==> src/rtl/ac_feed_ctrl_pkg.sv <==
// Shared defaults and FSM encoding for the Aho-Corasick text feeder.
package ac_feed_ctrl_pkg;

  localparam int unsigned DefDepth = 32;
  localparam int unsigned DefW     = 8;

  typedef enum logic [2:0] {
    StIdle  = 3'd0,
    StLoad  = 3'd1,
    StRun   = 3'd2,
    StFlush = 3'd3,
    StDone  = 3'd4
  } state_e;

endpackage

==> src/rtl/ac_text_buf.sv <==
// Text buffer: DEPTH x W storage, one synchronous write port, one asynchronous read port.
module ac_text_buf
  import ac_feed_ctrl_pkg::*;
#(
  parameter int unsigned DEPTH = DefDepth,
  parameter int unsigned W     = DefW
) (
  input  logic                     clk,
  input  logic                     we,
  input  logic [$clog2(DEPTH)-1:0] waddr,
  input  logic [W-1:0]             wdata,
  input  logic [$clog2(DEPTH)-1:0] raddr,
  output logic [W-1:0]             rdata
);

  logic [W-1:0] mem [DEPTH];

  always_ff @(posedge clk) begin
    if (we) begin
      mem[waddr] <= wdata;
    end
  end

  assign rdata = mem[raddr];

endmodule

==> src/rtl/ac_feed_ctrl.sv <==
// Feeds buffered text to an Aho-Corasick engine one character per cycle and counts matches.
module ac_feed_ctrl
  import ac_feed_ctrl_pkg::*;
#(
  parameter int unsigned DEPTH = DefDepth,
  parameter int unsigned W     = DefW
) (
  input  logic                     clk,
  input  logic                     rst_n,
  input  logic                     wr_en,
  input  logic [W-1:0]             wr_data,
  input  logic                     clr,
  input  logic [$clog2(DEPTH):0]   len,
  input  logic                     start,
  input  logic                     abort,
  input  logic                     match,
  output logic                     en,
  output logic                     en_a,
  output logic [W-1:0]             string_char,
  output logic                     full,
  output logic                     busy,
  output logic                     done,
  output logic [$clog2(DEPTH):0]   match_cnt,
  output logic [$clog2(DEPTH)-1:0] pos
);

  localparam int unsigned AW = $clog2(DEPTH);
  localparam int unsigned CW = AW + 1;

  state_e        state_q, state_d;
  logic [AW-1:0] idx_q, idx_d;
  logic [CW-1:0] len_q, len_d;
  logic [CW-1:0] wr_cnt_q, wr_cnt_d;
  logic [CW-1:0] cnt_d;
  logic [AW-1:0] pos_d;
  logic          we;
  logic [W-1:0]  rd_data;

  ac_text_buf #(
    .DEPTH (DEPTH),
    .W     (W)
  ) u_text_buf (
    .clk   (clk),
    .we    (we),
    .waddr (wr_cnt_q[AW-1:0]),
    .wdata (wr_data),
    .raddr (idx_d),
    .rdata (rd_data)
  );

  always_comb begin
    state_d  = state_q;
    idx_d    = idx_q;
    len_d    = len_q;
    wr_cnt_d = wr_cnt_q;
    cnt_d    = match_cnt;
    pos_d    = pos;
    we       = 1'b0;

    unique case (state_q)
      StIdle: begin
        if (clr) begin
          wr_cnt_d = '0;
        end else if (wr_en && !full) begin
          we       = 1'b1;
          wr_cnt_d = wr_cnt_q + CW'(1);
        end
        if (start && (len != '0) && (len <= wr_cnt_q)) begin
          state_d = StLoad;
          idx_d   = '0;
          len_d   = len;
          cnt_d   = '0;
          pos_d   = '0;
        end
      end
      StLoad: begin
        if (len_q == CW'(1)) begin
          state_d = StFlush;
        end else begin
          state_d = StRun;
          idx_d   = idx_q + AW'(1);
        end
      end
      StRun: begin
        if ({1'b0, idx_q} == len_q - CW'(1)) begin
          state_d = StFlush;
        end else begin
          idx_d = idx_q + AW'(1);
        end
      end
      StFlush: state_d = StDone;
      StDone:  state_d = StIdle;
      default: state_d = StIdle;
    endcase

    // Engine MATCH lags its character by one cycle, so it refers to the previous index.
    if (match && (state_q inside {StRun, StFlush})) begin
      if (match_cnt != CW'(DEPTH)) begin
        cnt_d = match_cnt + CW'(1);
      end
      pos_d = (state_q == StRun) ? idx_q - AW'(1) : idx_q;
    end

    if (abort && (state_q inside {StLoad, StRun, StFlush})) begin
      state_d = StIdle;
    end
  end

  always_ff @(posedge clk or negedge rst_n) begin
    if (!rst_n) begin
      state_q     <= StIdle;
      idx_q       <= '0;
      len_q       <= '0;
      wr_cnt_q    <= '0;
      full        <= 1'b0;
      match_cnt   <= '0;
      pos         <= '0;
      en          <= 1'b0;
      en_a        <= 1'b0;
      string_char <= '0;
      busy        <= 1'b0;
      done        <= 1'b0;
    end else begin
      state_q     <= state_d;
      idx_q       <= idx_d;
      len_q       <= len_d;
      wr_cnt_q    <= wr_cnt_d;
      full        <= (wr_cnt_d == CW'(DEPTH));
      match_cnt   <= cnt_d;
      pos         <= pos_d;
      en          <= (state_d == StLoad);
      en_a        <= (state_d == StRun);
      string_char <= (state_d inside {StLoad, StRun}) ? rd_data : '0;
      busy        <= (state_d != StIdle);
      done        <= (state_d == StDone);
    end
  end

endmodule

==> config.mk <==
export PLATFORM = ihp-sg13g2
export DESIGN_NAME = ac_feed_ctrl
export DESIGN_NICKNAME = d
export VERILOG_FILES = /design/src/rtl/ac_feed_ctrl_pkg.sv /design/src/rtl/ac_text_buf.sv /design/src/rtl/ac_feed_ctrl.sv
export SDC_FILE = /design/constraint.sdc
export NUM_CORES = 1
export LEC_CHECK = 0
export CAP_MARGIN = 20
export CORE_UTILIZATION = 35
export CTS_BUF_LIST = sg13g2_buf_4 sg13g2_buf_8
export DETAILED_ROUTE_END_ITERATION = 12
export DONT_BUFFER_PORTS = 1
export SKIP_CTS_REPAIR_TIMING = 1
export SLEW_MARGIN = 5
export SYNTH_ARGS = -nofsm -noshare
export SYNTH_HDL_FRONTEND = slang
export SYNTH_SLANG_ARGS = --single-unit
==> constraint.sdc <==
create_clock -name clk -period 4.52 [get_ports clk]
set_input_delay 0.226 -clock clk [delete_from_list [all_inputs] [get_ports clk]]
set_output_delay 0.226 -clock clk [all_outputs]
set_load 0.05 [all_outputs]
# After elaboration in Yosys (flattened, before gate mapping)
# Memories as Yosys holds them, arrays and structs flattened.
# Cells that the tools add are included.
[word_totals] regBits=44 mem_bits_rw=256 inputBits=21 output_inout_bits=24 wordCells=71 n_memories=1
[memory_table] name="u_text_buf.mem" depth=32 width=8 read_ports=1 rd_ports_with_merged_regs=0 write_ports=1 line_no="ac_text_buf.sv:16" source="logic [W-1:0] mem [DEPTH];"
[classes] add_sub_neg=5 n_lt_le_gt_ge=1 eq_ne=10 n_mux=26 n_reduce_logical=16
[op_table] operator="$mux W6" count=7
[op_table] operator="$mux W5" count=7
[op_table] operator="$pmux W5 S3" count=1
[op_table] operator="$add A6 B1 Y6 const B" count=2
[op_table] operator="$pmux W3 S4" count=1
[op_table] operator="$eq A3 B2 Y1 const B" count=3
[op_table] operator="$mux W3" count=3
[op_table] operator="$mux W8" count=1
[op_table] operator="$reduce_bool A2 Y1" count=4
[op_table] operator="$eq A3 B1 Y1 const B" count=2
[op_table] operator="$eq A5 B6 Y1" count=1
[op_table] operator="$eq A6 B1 Y1 const B" count=1
[op_table] operator="$eq A6 B6 Y1 const B" count=1
[op_table] operator="$le A6 B6 Y1" count=1
[op_table] operator="$mux W1" count=6
[op_table] operator="$ne A6 B6 Y1 const B" count=1
[op_table] operator="$reduce_bool A3 Y1" count=2
[op_table] operator="$reduce_bool A6 Y1" count=1
[op_table] operator="$sub A6 B1 Y6 const B" count=1
[op_table] operator="$add A5 B1 Y5 const B" count=1
[op_table] operator="$logic_and A1 B1 Y1" count=5
[op_table] operator="$sub A5 B1 Y5 const B" count=1
[op_table] operator="$reduce_and A2 Y1" count=2
[op_table] operator="$eq A3 B3 Y1 const B" count=1
[op_table] operator="2 further kinds" count=2

# Logic depth before layout (Yosys ltp)
# Gate-level depths: netlist (run 1).
[depth] word_depth=9 mapped_depth=16 ltp_nobuf=12

# Hierarchy
# A second synthesis (run 1) with hierarchy kept.
[unflattened] cells_unflattened=1048 hier_area_um2=26729.6
[modules_own_cells] mod="ac_text_buf" instances=1 cells_per_inst=808 area_each_um2=22669.1 seq_area_each_um2=12541.1
[modules_own_cells] mod="ac_feed_ctrl" instances=1 cells_per_inst=240 area_each_um2=4060.5 seq_area_each_um2=2106.5

# Least setup slack after synthesis (run 1)
# Ideal clock, no wire load.
[synth_path] path_kind="register to register" start="register idx_q[1]" end="register string_char[6]" setup_ns=0.125 arrival_ns=1.802 required_ns=4.395 path_slack_ns=2.593 path_stages_with_launch=17 n_path_buf=5 period_less_slack_ns=1.927 path_cell_list="dfrbpq_1 -> buf_16 -> nand2_2 -> or3_1 -> a221oi_1 -> nand3_1 -> and4_1 -> buf_8 -> nor2_2 -> buf_8 -> buf_16 -> buf_16 -> mux2_1 -> nand2_2 -> a21oi_2 -> nor4_2 -> o21ai_1"
[synth_between] word_cells_on_any_way=14 classes_between="add/sub: 1; eq/ne: 3; mux: 8; reduce/logical: 1; memory: 1"
[synth_lines] item="from (decl)" line_no="ac_feed_ctrl.sv:31" source="logic [AW-1:0] idx_q, idx_d;"
[synth_lines] item="from (signal assigned)" line_no="ac_feed_ctrl.sv:125" source="idx_q <= idx_d;"
[synth_lines] item="$eq A5 B6 Y1" line_no="ac_feed_ctrl.sv:85" source="if ({1'b0, idx_q} == len_q - CW'(1)) begin"
[synth_lines] item="$mux W5" line_no="ac_feed_ctrl.sv:85"
[synth_lines] item="$pmux W5 S3" line_no="ac_feed_ctrl.sv:60" source="unique case (state_q)"
[synth_lines] item="named net idx_d[0]" line_no="ac_feed_ctrl.sv:31"
[synth_lines] item="$mem_v2 Z32 W8"
[synth_lines] item="$mux W8" line_no="ac_feed_ctrl.sv:133" source="string_char <= (state_d inside {StLoad, StRun}) ? rd_data : '0;"
[synth_lines] item="to (signal assigned)" line_no="ac_feed_ctrl.sv:133"
[synth_lines] item="to (decl)" line_no="ac_feed_ctrl.sv:19" source="output logic [W-1:0] string_char,"
# The timed path passes the listed nets, and every way through them passes these cells.
# A chain may end at the register's enable or synchronous reset.

# Final worst setup path (run 1)
[layout_path] start="register idx_q[1]" end="register string_char[3]"
[layout_between] elab_chain_len=7 word_cells_on_any_way=14 classes_between="add/sub: 1; eq/ne: 3; mux: 8; reduce/logical: 1; memory: 1"
[layout_lines] item="branches (longest 6 deep; another with $mem_v2 Z32 W8)"
[layout_lines] item="$mux W8 *" line_no="ac_feed_ctrl.sv:133"
# Mark *: on every way between the ends.

==> flow_summary.toml, run 1 <==
[synth]
ys_top_cells_by_area = "dfrbpq_1, mux2_1, o21ai_1, buf_1, nand2_1"
post_synth_inst_count = 1286
synth-seq-area-share_pct = 54.69
yosys.area.top_type = "dfrbpq_1"
count_of_yosys_warnings_during_synthesis = 1
postSynthRegisterBits = 299
post_synth_num_cell_types = 39
mappedNetlistArea_sq_um = 26790
synth_ff_type = "dfrbpq_1"
netlist.area_leader.share_pct = 54.69
syn-mean-instance-area_sq_um = 20.83

[routing]
routedWlPerCell_um = 33.74
detail_route.wirelength_um = 51550
initialDrtViolationCount = 524
routed-wl-metal3_um = 24400
routedLengthmetal2_um = 25790
route.antenna.remaining_nets = 0
route.vias.total = 9832
drc_errors = 0
via_per_instance_ratio = 6.435
wl_metal4_um = 1357
firstDrtPassIters = 5

[floorplan]
die-area_sq_um = 97120
floorplan.core_area_sq_um = 75120
tap-cell-count = 0
die_x_extent_um = 311.6
dieHeight_um = 311.6
ioPinCount = 45
num_rows = 72
floorplan.initialDensity_pct = 35.66

[placement]
numPlacedInstances = 1475
globalplace.congestion = 0.4702
post-dp-hpwl_um = 36660
port-buffer-count = 0

[timing]
maxClockFrequency_ghz = 0.3023
setup_viol_count_final = 0
grt_setup_unrepaired = "false"
number_of_max_fanout_violations_in_the_final_report = 0
skew_ns = 0.009439
slew_headroom_pct = 67.22
worst_pin_slew_ns = 0.8219
clock_period_minus_worst_slack_ns = 3.308
final.setup.tns_ns = 0
timing.final.max_slew_violations = 0
layout_worst_path_cycle_share_pct = 73.20
final-hold-violation-count = 0

[clock_network]
tritoncts = "done"
cts-root-buf = "buf_8"
clock-sinks = 299
htree_num_levels = 3
clk_pin_slew_ns = 0.03
clock_tree.buffer_depth = 3
cts_buffers = 47
clkLatencyLatePin_ns = 0.29

[worst_setup_path]
endpoint_kind = "flip-flop"
startpoint_type = "flip-flop"
timing.critical_path.arrival_ns = 3.45
timing.critical_path.slowest_stage_cell = "nor4_1"
worstPathCellList = "buf_1 > nand2_2 > or3_1 > a221oi_1 > nand3_1 > and4_1 > buf_1 > nor2_2 > buf_1 > buf_1 > mux2_1 > nand2_2 > a21oi_2 > nor4_1 > o21ai_1"
crit_type = "flip-flop to flip-flop"
critical_path.max_fanout = 8
critPathMaxStageDelay_ns = 0.41
req_time_crit_path_ns = 4.66
library_cell_appearing_most_often_on_the_critical_path = "buf_1"

[global_routing]
grt_pass1_vias = 10272
antenna_found_initial = 0
grt_overflow = 0
global_route_usage_over_all_layers_pct = 6.858
global_route_wire_length_before_repair_um = 77040
grt_start_max_net_pins = 44

[final_layout]
drive_gt1_share_pct = 5.628
final_util_pct = 38.43
nFillCells = 4578
nNetsFinal = 1548
antennaDiodeCount = 0
final_cells = 1528
synthToLayoutAreaGrowth_pct = 7.769

[run]
max-cap-violations = 0

[power]
power_leakage_nw = 3032
vdd.ir_drop.worst_uv = 2926
power_density_nw_per_um2 = 217.7

[outcome]
outcome = "completed"

[worst_hold_path]
timing.hold.worst.class = "input port to async pin"
[path summary, 6_finish.rpt]
kind	depth (start not counted)	startpoint	to	slack (ns)
worst max-delay path	15	idx_q[1]	string_char[3]	1.21
worst min-delay path	0	rst_n	match_cnt[0]	0.03
worst max register to register	15	idx_q[1]	string_char[3]	1.21
worst min register to register	2	u_text_buf.mem[6][4]	u_text_buf.mem[6][4]	0.31
max in group asynchronous	1	rst_n	busy	4.02
min in group clk	1	clr	wr_cnt_q[3]	0.03
[through the flow]
step | hold WS, ns | setup WS, ns | power [mW] | instance area, sq um
6_report | 0.02514 | 1.212 | 6.285 | 28870
5_1_grt | 0.001558 | 1.030 | 6.474 | 28870
4_1_cts | -0.04454 | 1.261 | 6.278 | 28820
3_5_place_dp | 0.2870 | 1.270 | 4.825 | 27650
3_3_place_gp | 0.2894 | 1.372 | 4.809 | 27650
2_1_floorplan | 0.2818 | 2.593 | 4.797 | 28640
[critical path, delay by kind of cell, from the launching register on]
family / cells / cell delay, ns
compound gates: 3 / 0.45
buf+inv: 4 / 0.91
flops: 1 / 0.18
mux: 1 / 0.24
simple gates: 7 / 1.35
[Yosys cell counts (19+ instances only)]
master	number
nand2_1	80
buf_2	22
a21oi_1	56
and2_1	23
a221oi_1	19
nand3_1	34
a22oi_1	36
nand4_1	20
inv_1	29
o21ai_1	119
buf_1	84
dfrbpq_1	299
mux2_1	294
[routing by layer]
metal / share of wire (%) / GRT usage (%) / up-vias
Metal5: 0 / 0 / -
Metal3: 47 / 11.71 / 188
Metal2: 50 / 16.00 / 4636
Metal4: 2.6 / 0.1003 / 0
Metal1: - / - / 5008
[report_power, final]
group / internal (mW) / switching (mW) / total (mW)
clock network: 0.801 / 0.670 / 1.47
logic: 0.346 / 0.573 / 0.920
registers: 3.78 / 0.113 / 3.89
[area by class of cell]
type                            instances  area, sq um  area share, %
Clock buffer                           49         1156          4.004
Clock inverter                          1        10.89        0.03771
Inverter                               32        186.9         0.6474
Multi-Input combinational cell        819        10460          36.23
Sequential cell                       299        14650          50.74
Tie cell                              256         1858          6.436
Timing Repair Buffer                   72        549.8          1.904
[registers in the layout, summed over array words and instances, names as in the netlist, 2 cells and up]
| signal | flops |
|---|---|
| idx_q | 5 |
| len_q | 6 |
| match_cnt | 6 |
| pos | 5 |
| state_q | 2 |
| string_char | 8 |
| u_text_buf.mem | 256 |
| wr_cnt_q | 6 |
[kinds of logic after synthesis]
| family | Yosys count | synth area share, % |
|---|---|---|
| buf+inv | 167 | 6.246 |
| mux | 294 | 19.92 |
| simple gates | 262 | 8.949 |
| flops | 299 | 54.69 |
| other cells | 1 | 0.02710 |
| compound gates | 246 | 9.255 |
| xor+xnor | 17 | 0.9213 |
[placed cells by master, fill, tap and decap left out, types with 4 or more instances in the layout]
cell	instances
a21o_1	4
a21oi_1	56
a21oi_2	12
a221oi_1	19
a22oi_1	36
and2_1	23
buf_1	69
buf_8	49
dfrbpq_1	299
inv_1	29
mux2_1	294
nand2_1	80
nand2_2	12
nand2b_1	10
nand3_1	34
nand3b_1	4
nand4_1	20
nor2_1	18
nor2b_1	17
nor3_1	16
nor4_1	9
nor4_2	4
o21ai_1	119
tiehi	256
xnor2_1	12
xor2_1	5
Power figures use the tool's default switching activity.
==> run 2: changes to the inputs <==
- clock period: 4.52 -> 2.76 ns (I/O delays scaled with it)
==> flow_summary.toml, run 2 (same netlist as run 1, synthesis figures left out) <==
[clock_network]
tritoncts = "done"
htree_num_levels = 3
cts-root-buf = "buf_8"
clk_pin_slew_ns = 0.03
clkLatencyLatePin_ns = 0.29
clock-sinks = 299
clock_tree.buffer_depth = 3
cts_buffers = 47

[worst_setup_path]
startpoint_type = "flip-flop"
crit_type = "flip-flop to flip-flop"
endpoint_kind = "flip-flop"
timing.critical_path.arrival_ns = 2.76
library_cell_appearing_most_often_on_the_critical_path = "o21ai_1"
cpLargestDelayFamily = "compound AO/OA/AOI/OAI gates"
req_time_crit_path_ns = 2.90
critical_path.max_fanout = 8
worstPathCellList = "nor2b_1 > a21oi_1 > a221oi_1 > nand3_1 > nand3_1 > buf_4 > a22oi_1 > buf_2 > buf_2 > buf_1 > a221oi_1 > o21ai_1 > o21ai_1 > o21ai_1"
worstPathBufferInverterCount = 4
timing.critical_path.slowest_stage_cell = "a221oi_1"
critPathMaxStageDelay_ns = 0.28

[floorplan]
tap-cell-count = 0
floorplan.core_area_sq_um = 75120
die_x_extent_um = 311.6
die-area_sq_um = 97120
ioPinCount = 45
num_rows = 72
dieHeight_um = 311.6
floorplan.initialDensity_pct = 35.66

[outcome]
outcome = "finished, violations left"
failed_checks = "hold timing, fanout limit"

[final_layout]
layout_commonest_cell = "dfrbpq_1"
largest_registers = "u_text_buf.mem (256), string_char (8)"
final_cells = 1573
antennaDiodeCount = 0
largest_register_ffs = 256
synthToLayoutAreaGrowth_pct = 10.15
final_util_pct = 39.28
mostFrequentLayoutCells = "dfrbpq_1, mux2_1, tiehi, o21ai_1, nand2_1"
finish.instance_area_sq_um = 29500
nNetsFinal = 1593
drive_gt1_share_pct = 6.357
regMostFlops = "u_text_buf.mem"

[placement]
numPlacedInstances = 1491
post-dp-hpwl_um = 36400
post_placement_cell_area_sq_um = 27800
globalplace.congestion = 0.4553
port-buffer-count = 0

[routing]
firstDrtPassIters = 5
route.vias.total = 9947
routedWlPerCell_um = 34.06
detail_route.wirelength_um = 53570
via_per_instance_ratio = 6.324
initialDrtViolationCount = 608
route.antenna.remaining_nets = 0
drc_errors = 0

[timing]
slew_headroom_pct = 70.79
skew_ns = 0.01055
timing.final.max_slew_violations = 0
clock_period_minus_worst_slack_ns = 2.623
final-hold-violation-count = 50
worst_hold_slack_ns = -0.01232
setup_viol_count_final = 0
worst_pin_slew_ns = 0.7325
number_of_max_fanout_violations_in_the_final_report = 4
grt_setup_unrepaired = "false"
layout_worst_path_cycle_share_pct = 95.05
maxClockFrequency_ghz = 0.3812
final.setup.tns_ns = 0

[global_routing]
grt_overflow = 0
grt_use_metal2_pct = 15.86
grt_start_max_net_pins = 44
grt_use_metal3_pct = 11.73
grt_pass1_vias = 10224
grtUsagemetal4_pct = 0.2355
global_route_usage_over_all_layers_pct = 6.858
grt-busiest-layer = "Metal2"
global_route_wire_length_before_repair_um = 77160
antenna_found_initial = 1

[power]
vdd.ir_drop.worst_uv = 8062
power_density_nw_per_um2 = 353.5
power_leakage_nw = 3005

[run]
max-cap-violations = 0

[worst_hold_path]
timing.hold.worst.class = "input port to flip-flop"
==> run 2: cell count changes in the layout (fill, tap and decap cells not counted), sizes merged <==
| cell | delta |
|---|---|
| buf | +23 |
| dlygate4sd3 | +22 |
==> run 2: area by class of cell <==
cell class	instances	area (sq um)
Clock buffer	49	1156
Clock inverter	1	10.89
Fill cell	4512	45610
Inverter	32	186.9
Multi-Input combinational cell	819	10460
Sequential cell	299	14650
Tie cell	256	1858
Timing Repair Buffer	117	1187
==> run 2: worst reg2reg max path: stages (launching register included) <==
cell      delay [ns]
dfrbpq_1        0.27
nor2b_1         0.14
a21oi_1         0.08
a221oi_1        0.28
nand3_1         0.25
nand3_1         0.10
buf_4           0.12
a22oi_1         0.12
buf_2           0.20
buf_2           0.15
buf_1           0.15
a221oi_1        0.21
o21ai_1         0.09
o21ai_1         0.22
o21ai_1         0.09
==> run 2: path summary, 6_finish.rpt <==
kind / start / end / slack [ns] / cells past startpoint
worst max-delay path: len_q[0] / string_char[5] / 0.14 / 14
min in group asynchronous: rst_n / busy / 0.07 / 1
max in group asynchronous: rst_n / string_char[5] / 2.65 / 1
worst min-delay path: wr_data[3] / u_text_buf.mem[31][3] / -0.01 / 1
worst min register to register: u_text_buf.mem[14][6] / u_text_buf.mem[14][6] / 0.31 / 2
worst max register to register: len_q[0] / string_char[5] / 0.14 / 14
==> run 2: power by group <==
part           total (mW)  internal (mW)  switching [mW]
Combinational        1.64          0.657           0.988
Clock                2.41           1.31            1.10
Sequential           6.37           6.19           0.184
Total                10.4           8.16            2.27
==> run 2: layer usage <==
metal	wire (um)	up-vias	share of wire, %
Metal2	26110	4623	49
Metal4	1606	16	3.0
Metal3	25730	209	48
Metal5	126	-	0.24
Metal1	-	5099	-
==> run 2: per-stage QoR <==
| step | power [mW] | hold WS, ns | setup slack [ns] |
|---|---|---|---|
| final | 10.43 | -0.01232 | 0.1366 |
| after global routing | 10.76 | -0.01024 | 0.005290 |
| after CTS | 10.32 | -0.1216 | 0.08922 |
| after detailed placement | 7.945 | 0.2024 | 0.09589 |
| after global placement | 7.918 | 0.2003 | 0.1903 |
| after floorplan | 7.856 | 0.1961 | 0.8329 |
==> run 3: changes to the inputs <==
- CORE_ASPECT_RATIO: not set -> 1.2
==> flow_summary.toml, run 3 (same netlist as run 1, synthesis figures left out) <==
[routing]
detail_route.wirelength_um = 54780
route.vias.total = 10274
via_per_instance_ratio = 6.303
firstDrtPassIters = 5
route.antenna.remaining_nets = 0
routedWlPerCell_um = 33.61
drc_errors = 0
initialDrtViolationCount = 564

[floorplan]
die_x_extent_um = 287.5
floorplan.core_area_sq_um = 75250
dieHeight_um = 338.0
num_rows = 79
tap-cell-count = 0
die-area_sq_um = 97200
floorplan.initialDensity_pct = 35.59
ioPinCount = 45

[clock_network]
clkLatencyLatePin_ns = 0.30
clk_pin_slew_ns = 0.04
cts-root-buf = "buf_8"
cts_buffers = 47
clock-sinks = 299
clock_tree.buffer_depth = 3
htree_num_levels = 3
tritoncts = "done"

[worst_setup_path]
req_time_crit_path_ns = 2.91
worstPathBufferInverterCount = 2
regToRegStartpoint = "idx_q[0]"
critical_path.max_fanout = 8
timing.critical_path.arrival_ns = 2.76
endpoint_of_the_worst_slack_reg_to_reg_timing_path = "string_char[7]"
critPathMaxStageDelay_ns = 0.37
critical_path_depth = 13
startpoint_type = "flip-flop"
crit_type = "flip-flop to flip-flop"
timing.critical_path.slowest_stage_cell = "nor4_1"
worstPathCellList = "nand2_2 > or3_1 > a221oi_1 > nand3_1 > and4_1 > nor2_2 > buf_2 > buf_2 > mux2_1 > nand2_1 > a21oi_1 > nor4_1 > o21ai_1"
endpoint_kind = "flip-flop"
cpLargestDelayFamily = "simple AND/OR/NAND/NOR gates"
library_cell_appearing_most_often_on_the_critical_path = "buf_2"
worst-r2r-cell-count = 13
ff2ff_setup_slack_ns = 0.15

[worst_hold_path]
hold-path-cell-count = 1
timing.hold.worst.class = "input port to flip-flop"
hold_path_startpoint = "wr_data[4]"
min_to = "u_text_buf.mem[22][4]"

[power]
power_density_nw_per_um2 = 351.5
vdd.ir_drop.worst_uv = 5628
power_leakage_nw = 2993

[placement]
port-buffer-count = 0
dpl_worst_slack_ns = 0.1184
post-dp-hpwl_um = 37880
globalplace.congestion = 0.4442

[timing]
timing.final.max_slew_violations = 0
setup_viol_count_final = 0
fin_ws_ns = 0.1452
slew_headroom_pct = 70.40
final.setup.tns_ns = 0
worst_pin_slew_ns = 0.7422
skew_ns = 0.01882
worst_hold_slack_ns = -0.01405
layout_worst_path_cycle_share_pct = 94.74
final-hold-violation-count = 25
number_of_max_fanout_violations_in_the_final_report = 5
clock_period_minus_worst_slack_ns = 2.615
maxClockFrequency_ghz = 0.3824

[global_routing]
global_route_wire_length_before_repair_um = 77800
grt_pass1_vias = 10312
grt_overflow = 0
global_route_usage_over_all_layers_pct = 7.015
antenna_found_initial = 3
grt_start_max_net_pins = 44

[final_layout]
layout_commonest_cell = "dfrbpq_1"
drive_gt1_share_pct = 6.384
largest_register_ffs = 256
nNetsFinal = 1602
synthToLayoutAreaGrowth_pct = 11.33
regMostFlops = "u_text_buf.mem"
mostFrequentLayoutCells = "dfrbpq_1, mux2_1, tiehi, o21ai_1, buf_1"
largest_registers = "u_text_buf.mem (256), string_char (8)"

[outcome]
outcome = "finished, violations left"
failed_checks = "hold timing, fanout limit"

[run]
max-cap-violations = 0
==> run 3: cell types whose count changed in the layout (fill, tap and decap cells not counted) <==
cell / before / now
a21o_2: 0 / 1
nor4_2: 4 / 5
buf_4: 1 / 0
a21o_1: 4 / 3
antennanp: 0 / 48
buf_2: 9 / 10
buf_1: 78 / 88
buf_8: 52 / 51
nor4_1: 9 / 8
==> run 3: final cells by class <==
cell class / count / area, sq um
clock inverters: 1 / 10.89
tie cells: 256 / 1858
repair buffers: 126 / 1230
inverters: 32 / 186.9
fillers: 4523 / 45430
diodes: 48 / 261.3
flip-flops and latches: 299 / 14650
multi-input cells: 819 / 10470
clock buffers: 49 / 1156
==> run 3: worst max path at each step <==
stage / startpoint / endpoint
floorplan: idx_q[1] / string_char[6]
global placement: wr_cnt_q[0] / string_char[2]
detailed placement: idx_q[0] / string_char[2]
CTS: wr_cnt_q[0] / string_char[2]
global route: wr_cnt_q[0] / string_char[4]
finish: idx_q[0] / string_char[7]
==> run 3: metrics by stage <==
| step | utilization [%] | area [sq um] | std cells | hold WS (ns) | power, mW |
|---|---|---|---|---|---|
| after floorplan | - | 28640 | 1541 | 0.1961 | 7.856 |
| after global placement | 37.04 | 27870 | 1501 | 0.2006 | 7.985 |
| after detailed placement | 37.04 | 27870 | 1501 | 0.2009 | 8.002 |
| after CTS | 38.59 | 29040 | 1551 | -0.1489 | 10.39 |
| after global routing | 39.63 | 29820 | 1630 | -0.007942 | 10.82 |
| final | 39.63 | 29820 | 1630 | -0.01405 | 10.48 |
==> run 3: layer usage <==
metal / wire [um] / GRT usage [%] / part of all wire, %
Metal5: 88 / 0 / 0.16
Metal4: 1958 / 0.1711 / 3.6
Metal3: 23270 / 10.61 / 42
Metal2: 29460 / 17.98 / 54
==> run 3: report_power, final <==
part	switching [mW]	total, mW	internal [mW]
Combinational	1.01	1.67	0.669
Sequential	0.188	6.37	6.19
Clock	1.12	2.43	1.31
